--- src/rtl/mul_pipe.sv ---
// Parametrised pipelined integer multiplier with bubble-collapsing backpressure,
// flush and decode hazard query. Define MUL_PIPE_HIGH_EN to add the in_high upper-half select.
module mul_pipe #(
    parameter int unsigned DATA_WIDTH       = 32,
    parameter int unsigned STAGES           = 5,
    parameter int unsigned REG_ADDRESS_SIZE = 5
) (
    input  logic                          clk,
    input  logic                          reset,
    input  logic                          in_valid,
    input  logic [DATA_WIDTH-1:0]         in_operand1,
    input  logic [DATA_WIDTH-1:0]         in_operand2,
    input  logic [REG_ADDRESS_SIZE-1:0]   in_dest,
`ifdef MUL_PIPE_HIGH_EN
    input  logic                          in_high,
`endif
    output logic                          in_stall,
    input  logic                          flush,
    input  logic                          out_stall_in,
    output logic                          out_valid,
    output logic [DATA_WIDTH-1:0]         out_result,
    output logic [REG_ADDRESS_SIZE-1:0]   out_dest,
    input  logic [REG_ADDRESS_SIZE-1:0]   query_reg,
    output logic                          hazard,
    output logic [$clog2(STAGES+1)-1:0]   hazard_stage
);

    localparam int unsigned HSW = $clog2(STAGES + 1);

    logic [STAGES-1:0]           valid_q;
    logic [STAGES-1:0]           adv_c;
    logic [STAGES-1:0]           load_c;
    logic [REG_ADDRESS_SIZE-1:0] dest_q [STAGES];
    logic [DATA_WIDTH-1:0]       op1_q;
    logic [DATA_WIDTH-1:0]       op2_q;
    logic [DATA_WIDTH-1:0]       res_q  [1:STAGES-1];
    logic [DATA_WIDTH-1:0]       prod_c;
    logic                        accept_c;

    // Stage 1 holds operands; the product is formed on the way into stage 2.
`ifdef MUL_PIPE_HIGH_EN
    logic                        high_q;
    logic [2*DATA_WIDTH-1:0]     full_c;
    assign full_c = (2*DATA_WIDTH)'(op1_q) * (2*DATA_WIDTH)'(op2_q);
    assign prod_c = high_q ? full_c[2*DATA_WIDTH-1:DATA_WIDTH] : full_c[DATA_WIDTH-1:0];
`else
    assign prod_c = op1_q * op2_q;
`endif

    // Advance chain from the output back to stage 1; an empty stage can always load.
    always_comb begin
        adv_c = '0;
        adv_c[STAGES-1] = !out_stall_in || !valid_q[STAGES-1];
        for (int i = int'(STAGES) - 2; i >= 0; i--) begin
            adv_c[i] = !valid_q[i+1] || adv_c[i+1];
        end
        load_c = ~valid_q | adv_c;
    end

    assign in_stall = valid_q[0] && !adv_c[0];
    assign accept_c = in_valid && !in_stall && !flush;

    // Youngest matching stage wins because the scan ends at stage 1.
    always_comb begin
        hazard       = 1'b0;
        hazard_stage = '0;
        for (int i = int'(STAGES) - 1; i >= 0; i--) begin
            if (valid_q[i] && dest_q[i] == query_reg) begin
                hazard       = 1'b1;
                hazard_stage = HSW'(i + 1);
            end
        end
        if (query_reg == '0) begin
            hazard       = 1'b0;
            hazard_stage = '0;
        end
    end

    always_ff @(posedge clk or negedge reset) begin
        if (!reset) begin
            valid_q <= '0;
            op1_q   <= '0;
            op2_q   <= '0;
`ifdef MUL_PIPE_HIGH_EN
            high_q  <= 1'b0;
`endif
            for (int i = 0; i < int'(STAGES); i++) begin
                dest_q[i] <= '0;
            end
            for (int i = 1; i < int'(STAGES); i++) begin
                res_q[i] <= '0;
            end
        end else begin
            if (flush) begin
                valid_q <= '0;
            end else begin
                if (load_c[0]) valid_q[0] <= in_valid;
                for (int i = 1; i < int'(STAGES); i++) begin
                    if (load_c[i]) valid_q[i] <= valid_q[i-1];
                end
            end
            if (accept_c) begin
                op1_q     <= in_operand1;
                op2_q     <= in_operand2;
                dest_q[0] <= in_dest;
`ifdef MUL_PIPE_HIGH_EN
                high_q    <= in_high;
`endif
            end
            if (load_c[1] && valid_q[0]) begin
                res_q[1]  <= prod_c;
                dest_q[1] <= dest_q[0];
            end
            for (int i = 2; i < int'(STAGES); i++) begin
                if (load_c[i] && valid_q[i-1]) begin
                    res_q[i]  <= res_q[i-1];
                    dest_q[i] <= dest_q[i-1];
                end
            end
        end
    end

    assign out_valid  = valid_q[STAGES-1];
    assign out_result = res_q[STAGES-1];
    assign out_dest   = dest_q[STAGES-1];

endmodule

--- config.mk ---
export PLATFORM = asap7
export DESIGN_NAME = mul_pipe
export DESIGN_NICKNAME = d
export VERILOG_FILES = /design/src/rtl/mul_pipe.sv
export SDC_FILE = /design/constraint.sdc
export NUM_CORES = 1
export LEC_CHECK = 0
export ABC_AREA = 1
export BUFFER_PORTS_ARGS = -buffer_cell BUFx2_ASAP7_75t_R
export CORE_UTILIZATION = 29
export CORNER = BC
export CTS_CLUSTER_DIAMETER = 30
export DETAILED_ROUTE_END_ITERATION = 7
export REMOVE_ABC_BUFFERS = 1
export SKIP_CTS_REPAIR_TIMING = 1
export SLEW_MARGIN = 20
export SYNTH_ARGS = -nofsm -noshare
export SYNTH_HDL_FRONTEND = slang
export SYNTH_SLANG_ARGS = --single-unit
--- constraint.sdc ---
# times in ps, capacitances in fF
create_clock -name clk -period 1940 [get_ports clk]
set_input_delay 97 -clock clk [delete_from_list [all_inputs] [get_ports clk]]
set_output_delay 97 -clock clk [all_outputs]
set_load 1 [all_outputs]
Word-level counts from Yosys, hierarchy flattened
Index checks and enable logic that the tools add are counted.

word-level totals
  register bits = 222
  input port bits = 79
  logic and storage cells = 73

cells by class
  multiply operators = 1
  eq/ne operators = 5
  multiplexer cells = 18
  bitwise operators = 2
  reduce and logical (&&, ||, !) cells = 31

operators by type and width
  kind                                            number
  32-bit by 32-bit multiplier with 32-bit output  1
  5-bit == test                                   5
  3-bit 2-to-1 mux                                6
  1-bit logical AND                               12
  1-bit 2-to-1 mux                                11
  2-bit nonzero test                              5
  1-bit logical NOT                               8
  5-bit logical NOT                               1
  1-bit logical OR                                5
  5-bit 2-to-1 mux                                1
  5-bit NOT                                       1
  5-bit bitwise OR                                1

Depth between registers and ports, before layout
Gate-level depths: netlist (run 1).

  word-level depth = 11
  gate-level depth with buffers = 36
  mapped depth without buffers = 32

Worst setup path before layout (run 1)
Ideal clock, no wire load.

  path type = reg2reg
  from = register op1_q[1]
  to = register res_q[125] (netlist bit)
  setup time = 15.3 ps
  arrival time = 760.9 ps
  data required time = 1,924.7 ps
  setup slack = 1,163.7 ps
  stages on the path, launching flop included = 34
  buffers on the path = 4
  period minus slack after synthesis = 776.3 ps
  path through = DFFASRHQNx1 > BUFx6f > BUFx2 > BUFx2 > BUFx2 > NOR2x1 > XOR2x2 > AO32x1 > FAx1 > INVx1 > FAx1 > NOR2x2 > INVx2 > NOR2x1 > INVx1 > XOR2x2 > FAx1 > INVx1 > FAx1 > INVx1 > NAND2x1 > NAND2x1 > NAND2x1 > INVx1 > AO221x1 > AO221x1 > AND2x2 > OAI21x1 > AOI21x1 > AO21x1 > AOI21x1 > OA21x2 > XOR2x2 > OAI21x1

on the way
  word-level cells in the longest chain between the ends = 1

ends and longest elaborated chain
  element                                         RTL line  text
  start: declaration                              34        logic [DATA_WIDTH-1:0] op1_q;
  start signal: assignment                        103       op1_q <= in_operand1;
  32-bit by 32-bit multiplier with 32-bit output  47        assign prod_c = op1_q * op2_q;
  end signal: indexed assignment                  116       res_q[i] <= res_q[i-1];
  end: declaration                                36        logic [DATA_WIDTH-1:0] res_q [1:STAGES-1];

No other way between the ends.
A chain may end at the register's enable or synchronous reset.

Worst setup path in the final report (run 1)
  from = register op1_q[0]
  to = register res_q[125] (netlist bit)

The elaborated chain is that of the path after synthesis.

==> Flow_metrics.wiki, run 1 <==
{| class="wikitable"
! Metric !! Value
|-
| Number of vias in the routed layout || ~23000
|-
| Number of fill cells || 5950
|-
| Full die area || between 1000 and 1500 um2
|-
| Status || complete, no violations
|-
| Maximum clock skew at final layout || roughly 7.5 ps
|-
| Number of top-level design ports || between 100 and 150
|-
| Clock latency at the later pin of the worst-skew pair || approximately 70 ps
|-
| Horizontal die dimension || between 30 and 40 um
|-
| Setup slack after layout || approximately 1100 ps
|-
| Overall track demand over capacity in global routing || 0.0630
|-
| Sequential share of the synthesized area || 0.226
|-
| Synthesized netlist cell count || between 3000 and 4000
|-
| Iteration-0 DRC Markers || between 600 and 700
|-
| Pins Over Slew Limit || 0
|-
| Number of nets still failing antenna checks after routing || 0
|-
| Core Region || ~1300 um2
|-
| Fraction of layout cells with a size suffix above 1 || 0.164
|-
| Number of distinct library cell variants in the gate-level netlist after synthesis || 33
|-
| Data required, critical path || between 1500 and 2000 ps
|-
| Cell area after synthesis || roughly 370 um2
|-
| Post-synthesis area per instance || between 0.1 and 0.15 um2
|-
| First-pass GRT wire length || 11.8 mm
|-
| Min Tclk post-route || around 830 ps
|-
| Async SR Flop Fraction || 1.00
|-
| Final routed DRC violation total || 0
|-
| Worst r2r path cells || 30
|-
| Maximum net fanout on the critical path || 20
|-
| Clock root buffer || BUFx8_ASAP7_75t_R
|-
| Number of placement rows || 132
|-
| Post-route setup TNS || 0 ps
|-
| Kind of end point of the critical path || flop
|-
| Final core occ || 0.309
|-
| Number of H-tree branching levels || 1
|-
| Synth-to-layout area growth || 5.88%
|-
| Crit path top cell by count || INVx1_ASAP7_75t_R
|-
| Post-Route WL || just over 7 mm
|-
| Worst setup slack after placement || 1121 ps
|-
| Number of global-route vias before repair || ~22000
|-
| Cell type with the largest total area after synthesis || DFFASRHQNx1_ASAP7_75t_R
|-
| Max incr delay on CP || between 90 and 100 ps
|-
| Overflow left after global routing || 0
|-
| Placed wire-length estimate after detailed placement || approximately 5.8 mm
|-
| Least-Margin Pin Slew || 237 ps
|-
| TritonCTS clock tree || done
|-
| Unrepaired setup endpoints after global routing || no
|-
| Library cell contributing the largest single delay on the critical path || DFFASRHQNx1_ASAP7_75t_R
|-
| Vias per inst || a little over 6
|-
| Worst Setup Path Type || flop to flop
|-
| Weighted congestion reported at the end of routability-driven placement || ~0.57
|-
| Most instantiated library cell after synthesis || INVx1_ASAP7_75t_R
|-
| Clock transition time at the flip-flop clock pins of the worst setup and hold paths || 13 ps
|-
| Max-cap viol count || 0
|-
| Kind of path behind the tightest hold check || primary input to async pin
|-
| Max Buffers Root-to-Sink || 3
|-
| Arrival time of data at the critical path endpoint || just under 900 ps
|-
| Max-slew headroom at the worst pin || 0.259
|-
| Synth top cells by count || INVx1_ASAP7_75t_R, NOR2x1_ASAP7_75t_R, FAx1_ASAP7_75t_R, DFFASRHQNx1_ASAP7_75t_R
|-
| Die Y-Extent || ~38 um
|-
| Starting utilization of the core area || 0.292
|-
| Clock buffer count from CTS || 15
|-
| Wirelength per Cell || between 1.5 and 2 um
|-
| Number of detailed-route iterations in the first pass || 4
|-
| Antenna diode count || 0
|-
| Cell types occupying the most area after synthesis || DFFASRHQNx1_ASAP7_75t_R, FAx1_ASAP7_75t_R, NOR2x1_ASAP7_75t_R, INVx1_ASAP7_75t_R, XOR2x2_ASAP7_75t_R
|-
| Final setup violating endpoints || 0
|-
| Flip-flop cell with the highest count after synthesis || DFFASRHQNx1_ASAP7_75t_R
|-
| Startpoint type of the worst setup path || flop
|-
| Crit share post-route || 0.427
|-
| Max Clock Freq || 1210 MHz
|-
| Share of the synthesized area in the top cell type || 0.226
|-
| Number of synthesis warnings || 1
|-
| Input/output buffers || 121
|-
| Number of endpoints with negative hold slack in the final report || 0
|-
| Post-layout nets || 3824
|-
| Largest net degree at the start of global routing || 100
|-
| Sinks on Clock Net || roughly 220
|-
| Number of synthesized register bits || about 220
|-
| Fin Hold WS || 30.3 ps
|}
-- path summary, 6_finish.rpt --
check	start	to	slack, ps
setup / recovery	op1_q[0]	res_q[125]	1112
hold / removal	reset	out_dest[3]	30
max in group asynchronous	reset	op2_q[16]	1723
hold reg to reg	res_q[102]	res_q[102]	41
setup reg to reg	op1_q[0]	res_q[125]	1112
min in group clk	in_operand1[16]	op1_q[16]	40
-- flip-flops by register name, indices dropped and copies added, names as in the netlist --
register,count
res_q,96
out_dest,5
op2_q,32
out_result,32
dest_q,20
valid_q,5
op1_q,32
-- layer usage --
metal	wire length (um)	up-vias	global-route usage
M7	0	-	0
M4	609	82	0.0140
M1	-	8279	-
M2	2950	13300	0.158
M3	3590	958	0.128
M6	0	0	0
M5	102	0	0.00619
-- worst max-delay path, delay by kind of cell, from the launching register on --
kind,cells,cell delay (ps)
DFF,1,97
AOI/OAI and AO/OA,8,147
adders and majority gates,5,192
and+or+nand+nor,7,123
xor gates and xnor gates,2,54
buffers and inverters,8,159
-- area by class of cell --
type / instances / area, um2 / area share
Multi-Input combinational cell: 1931 / 237 / 0.602
Sequential cell: 222 / 84.2 / 0.214
Inverter: 805 / 35.2 / 0.0895
Timing Repair Buffer: 148 / 11.6 / 0.0294
Tie cell: 222 / 9.71 / 0.0247
Tap cell: 331 / 9.65 / 0.0245
Clock buffer: 20 / 5.32 / 0.0135
Clock inverter: 6 / 1.04 / 0.00263
-- through the flow --
stage / cells / instance area [um2]
2_1_floorplan: 3180 / 366
3_3_place_gp: 3658 / 387
3_5_place_dp: 3658 / 387
4_1_cts: 3684 / 394
5_1_grt: 3685 / 394
6_report: 3685 / 394
-- cells in the final DEF, fill, tap and decap left out, types with 2 or more instances in the layout --
| cell type | Yosys | routed |
|---|---|---|
| AND2x2_ASAP7_75t_R | 78 | 78 |
| AND3x1_ASAP7_75t_R | 13 | 12 |
| AND5x1_ASAP7_75t_R | 3 | 3 |
| AO21x1_ASAP7_75t_R | 209 | 206 |
| AO21x2_ASAP7_75t_R | 0 | 3 |
| AO221x1_ASAP7_75t_R | 8 | 8 |
| AO22x1_ASAP7_75t_R | 7 | 7 |
| AO32x1_ASAP7_75t_R | 5 | 5 |
| AOI21x1_ASAP7_75t_R | 41 | 41 |
| AOI22x1_ASAP7_75t_R | 4 | 4 |
| BUFx12_ASAP7_75t_R | 0 | 3 |
| BUFx16f_ASAP7_75t_R | 0 | 13 |
| BUFx2_ASAP7_75t_R | 209 | 121 |
| BUFx3_ASAP7_75t_R | 0 | 24 |
| BUFx6f_ASAP7_75t_R | 2 | 2 |
| BUFx8_ASAP7_75t_R | 0 | 4 |
| DFFASRHQNx1_ASAP7_75t_R | 222 | 222 |
| FAx1_ASAP7_75t_R | 400 | 400 |
| INVx1_ASAP7_75t_R | 803 | 803 |
| INVx2_ASAP7_75t_R | 2 | 2 |
| INVx3_ASAP7_75t_R | 0 | 2 |
| MAJx2_ASAP7_75t_R | 6 | 6 |
| NAND2x1_ASAP7_75t_R | 69 | 69 |
| NAND3x1_ASAP7_75t_R | 5 | 5 |
| NOR2x1_ASAP7_75t_R | 753 | 753 |
| NOR2x2_ASAP7_75t_R | 3 | 3 |
| OA21x2_ASAP7_75t_R | 47 | 47 |
| OAI21x1_ASAP7_75t_R | 28 | 28 |
| OAI22x1_ASAP7_75t_R | 7 | 7 |
| OR2x2_ASAP7_75t_R | 21 | 21 |
| OR5x1_ASAP7_75t_R | 3 | 3 |
| TIEHIx1_ASAP7_75t_R | 1 | 222 |
| XNOR2x2_ASAP7_75t_R | 25 | 25 |
| XOR2x1_ASAP7_75t_R | 2 | 2 |
| XOR2x2_ASAP7_75t_R | 190 | 190 |
-- logic make-up (layout without fill, tap and decap cells) --
family                   Yosys count  count (layout)  share of synthesized area
AO/OA/AOI/OAI                    358             358                     0.0960
flip-flops                       222             222                      0.226
XOR/XNOR                         218             218                     0.0941
buffers and inverters           1016             979                      0.136
AND/OR/NAND/NOR                  949             949                      0.225
adder cells (fa/ha/maj)          406             406                      0.222
other                              1             222                   0.000118
Power of run 1 is left out: the tool's default activity adds up to more than one toggle a clock period on the data nets, which glitch-free logic cannot reach.
==> run 2, diff against run 1 <==
clock period = 770 ps   (was 1940 ps; I/O delays follow)
==> run 2 against run 1 <==
Effect of this change:
- via count grew 5.0%
- clock-buffer cell count is the same
- register-to-register slack lost 1100 ps
- die area is the same
- worst hold slack lost 25 ps
- final cell count grew 5.8%
- global-route usage grew 0.12 points
- critical endpoint unchanged
==> Flow_metrics.wiki, run 2 (synthesis gave the netlist of run 1 again) <==
{| class="wikitable"
! Metric !! Value
|-
| Wirelength per Cell || 1.93 um (-1.9%)
|-
| Horizontal die dimension || 37.8 um (unchanged)
|-
| Unrepaired setup endpoints after global routing || no
|-
| Number of placement rows || 132 (unchanged)
|-
| Arrival time of data at the critical path endpoint || 792 ps (-86 ps)
|-
| Clock buffer count from CTS || 15 (unchanged)
|-
| Placed cell count || 3717 (+1.6%)
|-
| Max Clock Freq || 1350 MHz (+12%)
|-
| Vias per inst || 6.10 (-0.67%)
|-
| Weighted congestion reported at the end of routability-driven placement || 0.573 (about the same)
|-
| Max Buffers Root-to-Sink || 3 (unchanged)
|-
| Number of fill cells || 6120 (+2.9%)
|-
| Maximum net fanout on the critical path || 20 (unchanged)
|-
| Iteration-0 DRC Markers || 549 (-20%)
|-
| Largest net degree at the start of global routing || 98 (-2.0%)
|-
| Least-Margin Pin Slew || 225 ps (-11.8 ps)
|-
| Data required, critical path || 822 ps (-1168 ps)
|-
| Max-slew headroom at the worst pin || 0.296 (+0.0370)
|-
| Full die area || 1430 um2 (unchanged)
|-
| Max-cap viol count || 0 (unchanged)
|-
| Number of H-tree branching levels || 1 (unchanged)
|-
| Antenna diode count || 0 (unchanged)
|-
| Sinks on Clock Net || 222 (unchanged)
|-
| Clock latency at the later pin of the worst-skew pair || 69 ps (about the same)
|-
| Overall track demand over capacity in global routing || 0.0642 (+0.00119)
|-
| Most frequent standard cell in the layout excluding fill and tap cells || INVx1_ASAP7_75t_R
|-
| Final setup violating endpoints || 0 (unchanged)
|-
| Kind of path behind the tightest hold check || primary input to flop
|-
| Number of top-level design ports || 122 (unchanged)
|-
| Fin Hold WS || 5.41 ps (-24.9 ps)
|-
| Number of nets still failing antenna checks after routing || 0 (unchanged)
|-
| Placed wire-length estimate after detailed placement || 6.19 mm (+5.9%)
|-
| Input/output buffers || 121 (unchanged)
|-
| Overflow left after global routing || 0 (unchanged)
|-
| Post-Route WL || 7.52 mm (+3.7%)
|-
| Final design instance area without fill || 411 um2 (+4.2%)
|-
| Number of endpoints with negative hold slack in the final report || 0 (unchanged)
|-
| Die Y-Extent || 37.8 um (unchanged)
|-
| Starting utilization of the core area || 0.292 (unchanged)
|-
| Worst setup slack after placement || -2.05 ps (-1123 ps)
|-
| Final routed DRC violation total || 0 (unchanged)
|-
| Kind of end point of the critical path || flop
|-
| Crit share post-route || 0.961 (+0.534)
|-
| Number of vias in the routed layout || 23800 (+5.0%)
|-
| Final instance count without filler cells || 3897 (+5.8%)
|-
| Post-layout nets || 4036 (+5.5%)
|-
| Placed instance area || 393 um2 (+1.6%)
|-
| Status || complete, no violations
|-
| Startpoint type of the worst setup path || flop
|-
| First-pass GRT wire length || 12.0 mm (+1.4%)
|-
| Number of global-route vias before repair || 22200 (-0.35%)
|-
| Core Region || 1270 um2 (unchanged)
|-
| Synth-to-layout area growth || 10.4%
|-
| Worst Setup Path Type || flop to flop
|-
| Setup slack after layout || 30.2 ps (-1082 ps)
|-
| Maximum clock skew at final layout || 7.83 ps (+0.319 ps)
|-
| Top register by number of flip-flops || res_q
|-
| Commonest cells after routing, fill and taps aside || INVx1_ASAP7_75t_R, NOR2x1_ASAP7_75t_R, FAx1_ASAP7_75t_R
|-
| Pins Over Slew Limit || 0 (unchanged)
|-
| Clock root buffer || BUFx8_ASAP7_75t_R
|-
| TritonCTS clock tree || done
|-
| Flip-flop count of the largest register after layout || 96 (unchanged)
|-
| Fraction of layout cells with a size suffix above 1 || 0.214 (+0.0497)
|-
| Min Tclk post-route || 740 ps (-87.8 ps)
|-
| Number of detailed-route iterations in the first pass || 6 (+2)
|-
| Clock transition time at the flip-flop clock pins of the worst setup and hold paths || 15 ps (+2 ps)
|}
-- run 2: final timing paths --
| path | endpoint | cells past startpoint | start | slack [ps] |
|---|---|---|---|---|
| setup / recovery | res_q[125] | 26 | op2_q[2] | 30 |
| hold / removal | op2_q[24] | 4 | in_operand2[24] | 5 |
| setup reg to reg | res_q[125] | 26 | op2_q[2] | 30 |
| hold reg to reg | res_q[102] | 1 | res_q[102] | 41 |
| max in group asynchronous | res_q[108] | 7 | reset | 610 |
| min in group asynchronous | res_q[72] | 5 | reset | 15 |
-- run 2: critical path, cell delays in order (launching register included) --
cell                     delay, ps
DFFASRHQNx1_ASAP7_75t_R         74
BUFx6f_ASAP7_75t_R              34
NOR2x1_ASAP7_75t_R              16
FAx1_ASAP7_75t_R                34
INVx1_ASAP7_75t_R               16
FAx1_ASAP7_75t_R                31
INVx1_ASAP7_75t_R               14
FAx1_ASAP7_75t_R                41
INVx1_ASAP7_75t_R               17
FAx1_ASAP7_75t_R                52
XOR2x2_ASAP7_75t_R              35
XOR2x2_ASAP7_75t_R              27
FAx1_ASAP7_75t_R                29
INVx1_ASAP7_75t_R               14
FAx1_ASAP7_75t_R                49
XOR2x2_ASAP7_75t_R              30
AND2x2_ASAP7_75t_R              15
AO221x1_ASAP7_75t_R             25
AO221x1_ASAP7_75t_R             35
AND2x2_ASAP7_75t_R              22
OAI21x1_ASAP7_75t_R              9
AOI21x1_ASAP7_75t_R             11
AO21x1_ASAP7_75t_R              24
AOI21x1_ASAP7_75t_R             14
OA21x2_ASAP7_75t_R              19
XOR2x2_ASAP7_75t_R              19
OAI21x1_ASAP7_75t_R              8
-- run 2: routing by layer --
metal	track usage	wire length [um]
M6	0	0
M7	0	0
M3	0.125	3630
M5	0.00826	139
M2	0.167	3130
M4	0.0136	621
-- run 2: metrics by stage --
step	utilization	TNS (ps)
3_5_place_dp	0.309	-2.05
3_3_place_gp	0.308	0
4_1_cts	0.313	-1.62
5_1_grt	0.322	0
6_report	0.322	0
2_1_floorplan	-	-40.9
-- run 2: layout make-up --
cell class	count	area (um2)	area share
multi-input cells	1931	237	0.578
tie cells	222	9.71	0.0237
repair buffers	360	28.9	0.0704
flip-flops and latches	222	84.2	0.205
clock inverters	6	0.569	0.00139
inverters	805	35.2	0.0858
well taps	331	9.65	0.0235
clock buffers	20	5.16	0.0126
Power of run 2 is left out for the same reason.
==> run 3, diff against run 2 <==
BUFFER_PORTS_ARGS = -buffer_cell BUFx3_ASAP7_75t_R   (was -buffer_cell BUFx2_ASAP7_75t_R)
==> run 3 against run 2 <==
Effect of this change:
- utilization is 0.12 points higher
- critical path depth is 7 lower
- clock-buffer cell count is 1 lower
==> Flow_metrics.wiki, run 3 (synthesis gave the netlist of run 1 again) <==
{| class="wikitable"
! Metric !! Value
|-
| Number of vias in the routed layout || 23700 (-0.31%)
|-
| Sinks on Clock Net || 222 (unchanged)
|-
| Maximum clock skew at final layout || 7.35 ps (-0.481 ps)
|-
| Worst r2r path cells || 19 (-27%)
|-
| WL M2 || 3.05 mm (-2.4%)
|-
| Fraction of layout cells with a size suffix above 1 || 0.213 (-0.000662)
|-
| Vias per inst || 6.09 (-0.23%)
|-
| M2 track demand over resource || 0.165 (-0.00221)
|-
| Sequential Area || 84.2 um2 (unchanged)
|-
| Maximum net fanout on the critical path || 15 (-25%)
|-
| Flip-flop count of the largest register after layout || 96 (unchanged)
|-
| Clock buffer count from CTS || 15 (unchanged)
|-
| Number of detailed-route iterations in the first pass || 4 (-2)
|-
| Starting utilization of the core area || 0.292 (unchanged)
|-
| Synth-to-layout area growth || 10.8%
|-
| Arrival time of data at the critical path endpoint || 782 ps (-9 ps)
|-
| Number of fill cells || 6136 (+0.26%)
|-
| Unrepaired setup endpoints after global routing || no
|-
| M4 track demand over resource in global routing || 0.0128 (-0.000797)
|-
| Flop2flop setup slack || 39 ps (+8 ps)
|-
| Least-Margin Pin Slew || 161 ps (-64.0 ps)
|-
| Worst hold stages || 3 (-1)
|-
| Kind of end point of the critical path || flop
|-
| Final routed DRC violation total || 0 (unchanged)
|-
| Antenna diode count || 0 (unchanged)
|-
| Max Clock Freq || 1370 MHz (+1.2%)
|-
| Max-slew headroom at the worst pin || 0.496 (+0.200)
|-
| Layer with the highest usage after global routing || M2
|-
| Status || complete, no violations
|-
| Worst Setup Path Type || flop to flop
|-
| Destination of the worst register-to-register timing path || res_q[127]
|-
| Pins Over Slew Limit || 0 (unchanged)
|-
| Wirelength per Cell || 1.92 um (-0.56%)
|-
| Core Region || 1270 um2 (unchanged)
|-
| Full die area || 1430 um2 (unchanged)
|-
| Number of global-route vias before repair || 22100 (-0.75%)
|-
| M3 GRT Util || 0.129 (+0.00374)
|-
| Min Tclk post-route || 731 ps (-8.46 ps)
|-
| Number of nets still failing antenna checks after routing || 0 (unchanged)
|-
| Placed wire-length estimate after detailed placement || 6.17 mm (-0.36%)
|-
| Max-cap viol count || 0 (unchanged)
|-
| Iteration-0 DRC Markers || 666 (+21%)
|-
| Overall track demand over capacity in global routing || 0.0641 (-0.0000840)
|-
| Launch point of the critical path || op2_q[5]
|-
| Number of H-tree branching levels || 1 (unchanged)
|-
| Number of placement rows || 132 (unchanged)
|-
| Commonest cells after routing, fill and taps aside || INVx1_ASAP7_75t_R, NOR2x1_ASAP7_75t_R, FAx1_ASAP7_75t_R
|-
| First-pass GRT wire length || 11.9 mm (-0.45%)
|-
| Most frequent standard cell in the layout excluding fill and tap cells || INVx1_ASAP7_75t_R
|-
| Routed length on M4 || 642 um (+3.4%)
|-
| Startpoint type of the worst setup path || flop
|-
| Post-layout nets || 4034 (-0.050%)
|-
| Clock root buffer || BUFx8_ASAP7_75t_R
|-
| Largest net degree at the start of global routing || 75 (-23%)
|-
| Top register by number of flip-flops || res_q
|-
| Clock latency at the later pin of the worst-skew pair || 69 ps (about the same)
|-
| Combined area of the multi-input logic cells || 237 um2 (unchanged)
|-
| Length of routed M3 wiring || 3.68 mm (+1.4%)
|-
| Kind of path behind the tightest hold check || primary input to flop
|-
| Clock transition time at the flip-flop clock pins of the worst setup and hold paths || 20 ps (+6 ps)
|-
| Fin Hold WS || 4.80 ps (-0.611 ps)
|-
| Horizontal die dimension || 37.8 um (unchanged)
|-
| Crit share post-route || 0.950 (-0.0110)
|-
| Post-Route WL || 7.47 mm (-0.64%)
|-
| Reg2reg start || op2_q[5]
|-
| Max Buffers Root-to-Sink || 3 (unchanged)
|-
| Weighted congestion reported at the end of routability-driven placement || 0.571 (-0.31%)
|-
| Number of top-level design ports || 122 (unchanged)
|-
| Die Y-Extent || 37.8 um (unchanged)
|-
| Data required, critical path || 821 ps (about the same)
|-
| Final setup violating endpoints || 0 (unchanged)
|-
| Overflow left after global routing || 0 (unchanged)
|-
| Input/output buffers || 121 (unchanged)
|-
| Number of endpoints with negative hold slack in the final report || 0 (unchanged)
|-
| Crit path capture || res_q[127]
|-
| TritonCTS clock tree || done
|}
[run 3: changes by cell type in the layout (fill, tap and decap cells not counted), sizes merged]
cell	previous run	this run
INV	811	810
CKINVDC	0	1
BUF	380	377
[run 3: area by class of cell]
class / instances / share of cell area
inverter: 805 / 0.0855
sequential: 222 / 0.204
multi-input combinational: 1931 / 0.576
tie: 222 / 0.0236
timing repair buffer: 358 / 0.0734
tap: 331 / 0.0234
clock buffer: 19 / 0.0121
clock inverter: 6 / 0.00209
[run 3: stage by stage]
| stage | setup WS (ps) | area [um2] | setup TNS (ps) | utilization | instances |
|---|---|---|---|---|---|
| floorplan | -20.2 | 366 | -40.9 | - | 3180 |
| global placement | 13.4 | 394 | 0 | 0.310 | 3717 |
| detailed placement | 9.75 | 394 | 0 | 0.310 | 3717 |
| CTS | 10.1 | 400 | 0 | 0.314 | 3742 |
| global route | 3.58 | 412 | 0 | 0.323 | 3894 |
| finish | 38.7 | 412 | 0 | 0.323 | 3894 |
[run 3: per-layer routing]
| layer | share of wire | vias to the layer above |
|---|---|---|
| M1 | - | 8697 |
| M2 | 0.41 | 13900 |
| M3 | 0.49 | 1083 |
| M4 | 0.086 | 69 |
| M5 | 0.012 | 0 |
| M6 | 0 | 0 |
| M7 | 0 | - |
[run 3: worst min-delay path by stage]
stage                     from     endpoint
2_1_floorplan            reset   dest_q[10]
3_3_place_gp        res_q[102]   res_q[102]
3_5_place_dp        res_q[102]   res_q[102]
4_1_cts                  reset  out_dest[1]
5_1_grt                  flush   valid_q[1]
6_report       in_operand1[18]    op1_q[18]
[run 3: critical path: stages, from the launching register on]
cell                     delay, ps
DFFASRHQNx1_ASAP7_75t_R         57
BUFx6f_ASAP7_75t_R              24
NOR2x1_ASAP7_75t_R              18
FAx1_ASAP7_75t_R                52
FAx1_ASAP7_75t_R                54
FAx1_ASAP7_75t_R                57
FAx1_ASAP7_75t_R                66
FAx1_ASAP7_75t_R                57
FAx1_ASAP7_75t_R                37
INVx1_ASAP7_75t_R               16
FAx1_ASAP7_75t_R                48
FAx1_ASAP7_75t_R                24
XOR2x2_ASAP7_75t_R              29
XOR2x2_ASAP7_75t_R              24
XOR2x2_ASAP7_75t_R              24
XOR2x2_ASAP7_75t_R              24
XOR2x2_ASAP7_75t_R              24
XNOR2x2_ASAP7_75t_R             28
XOR2x2_ASAP7_75t_R              25
AO21x1_ASAP7_75t_R              12
Power of run 3 is left out for the same reason.
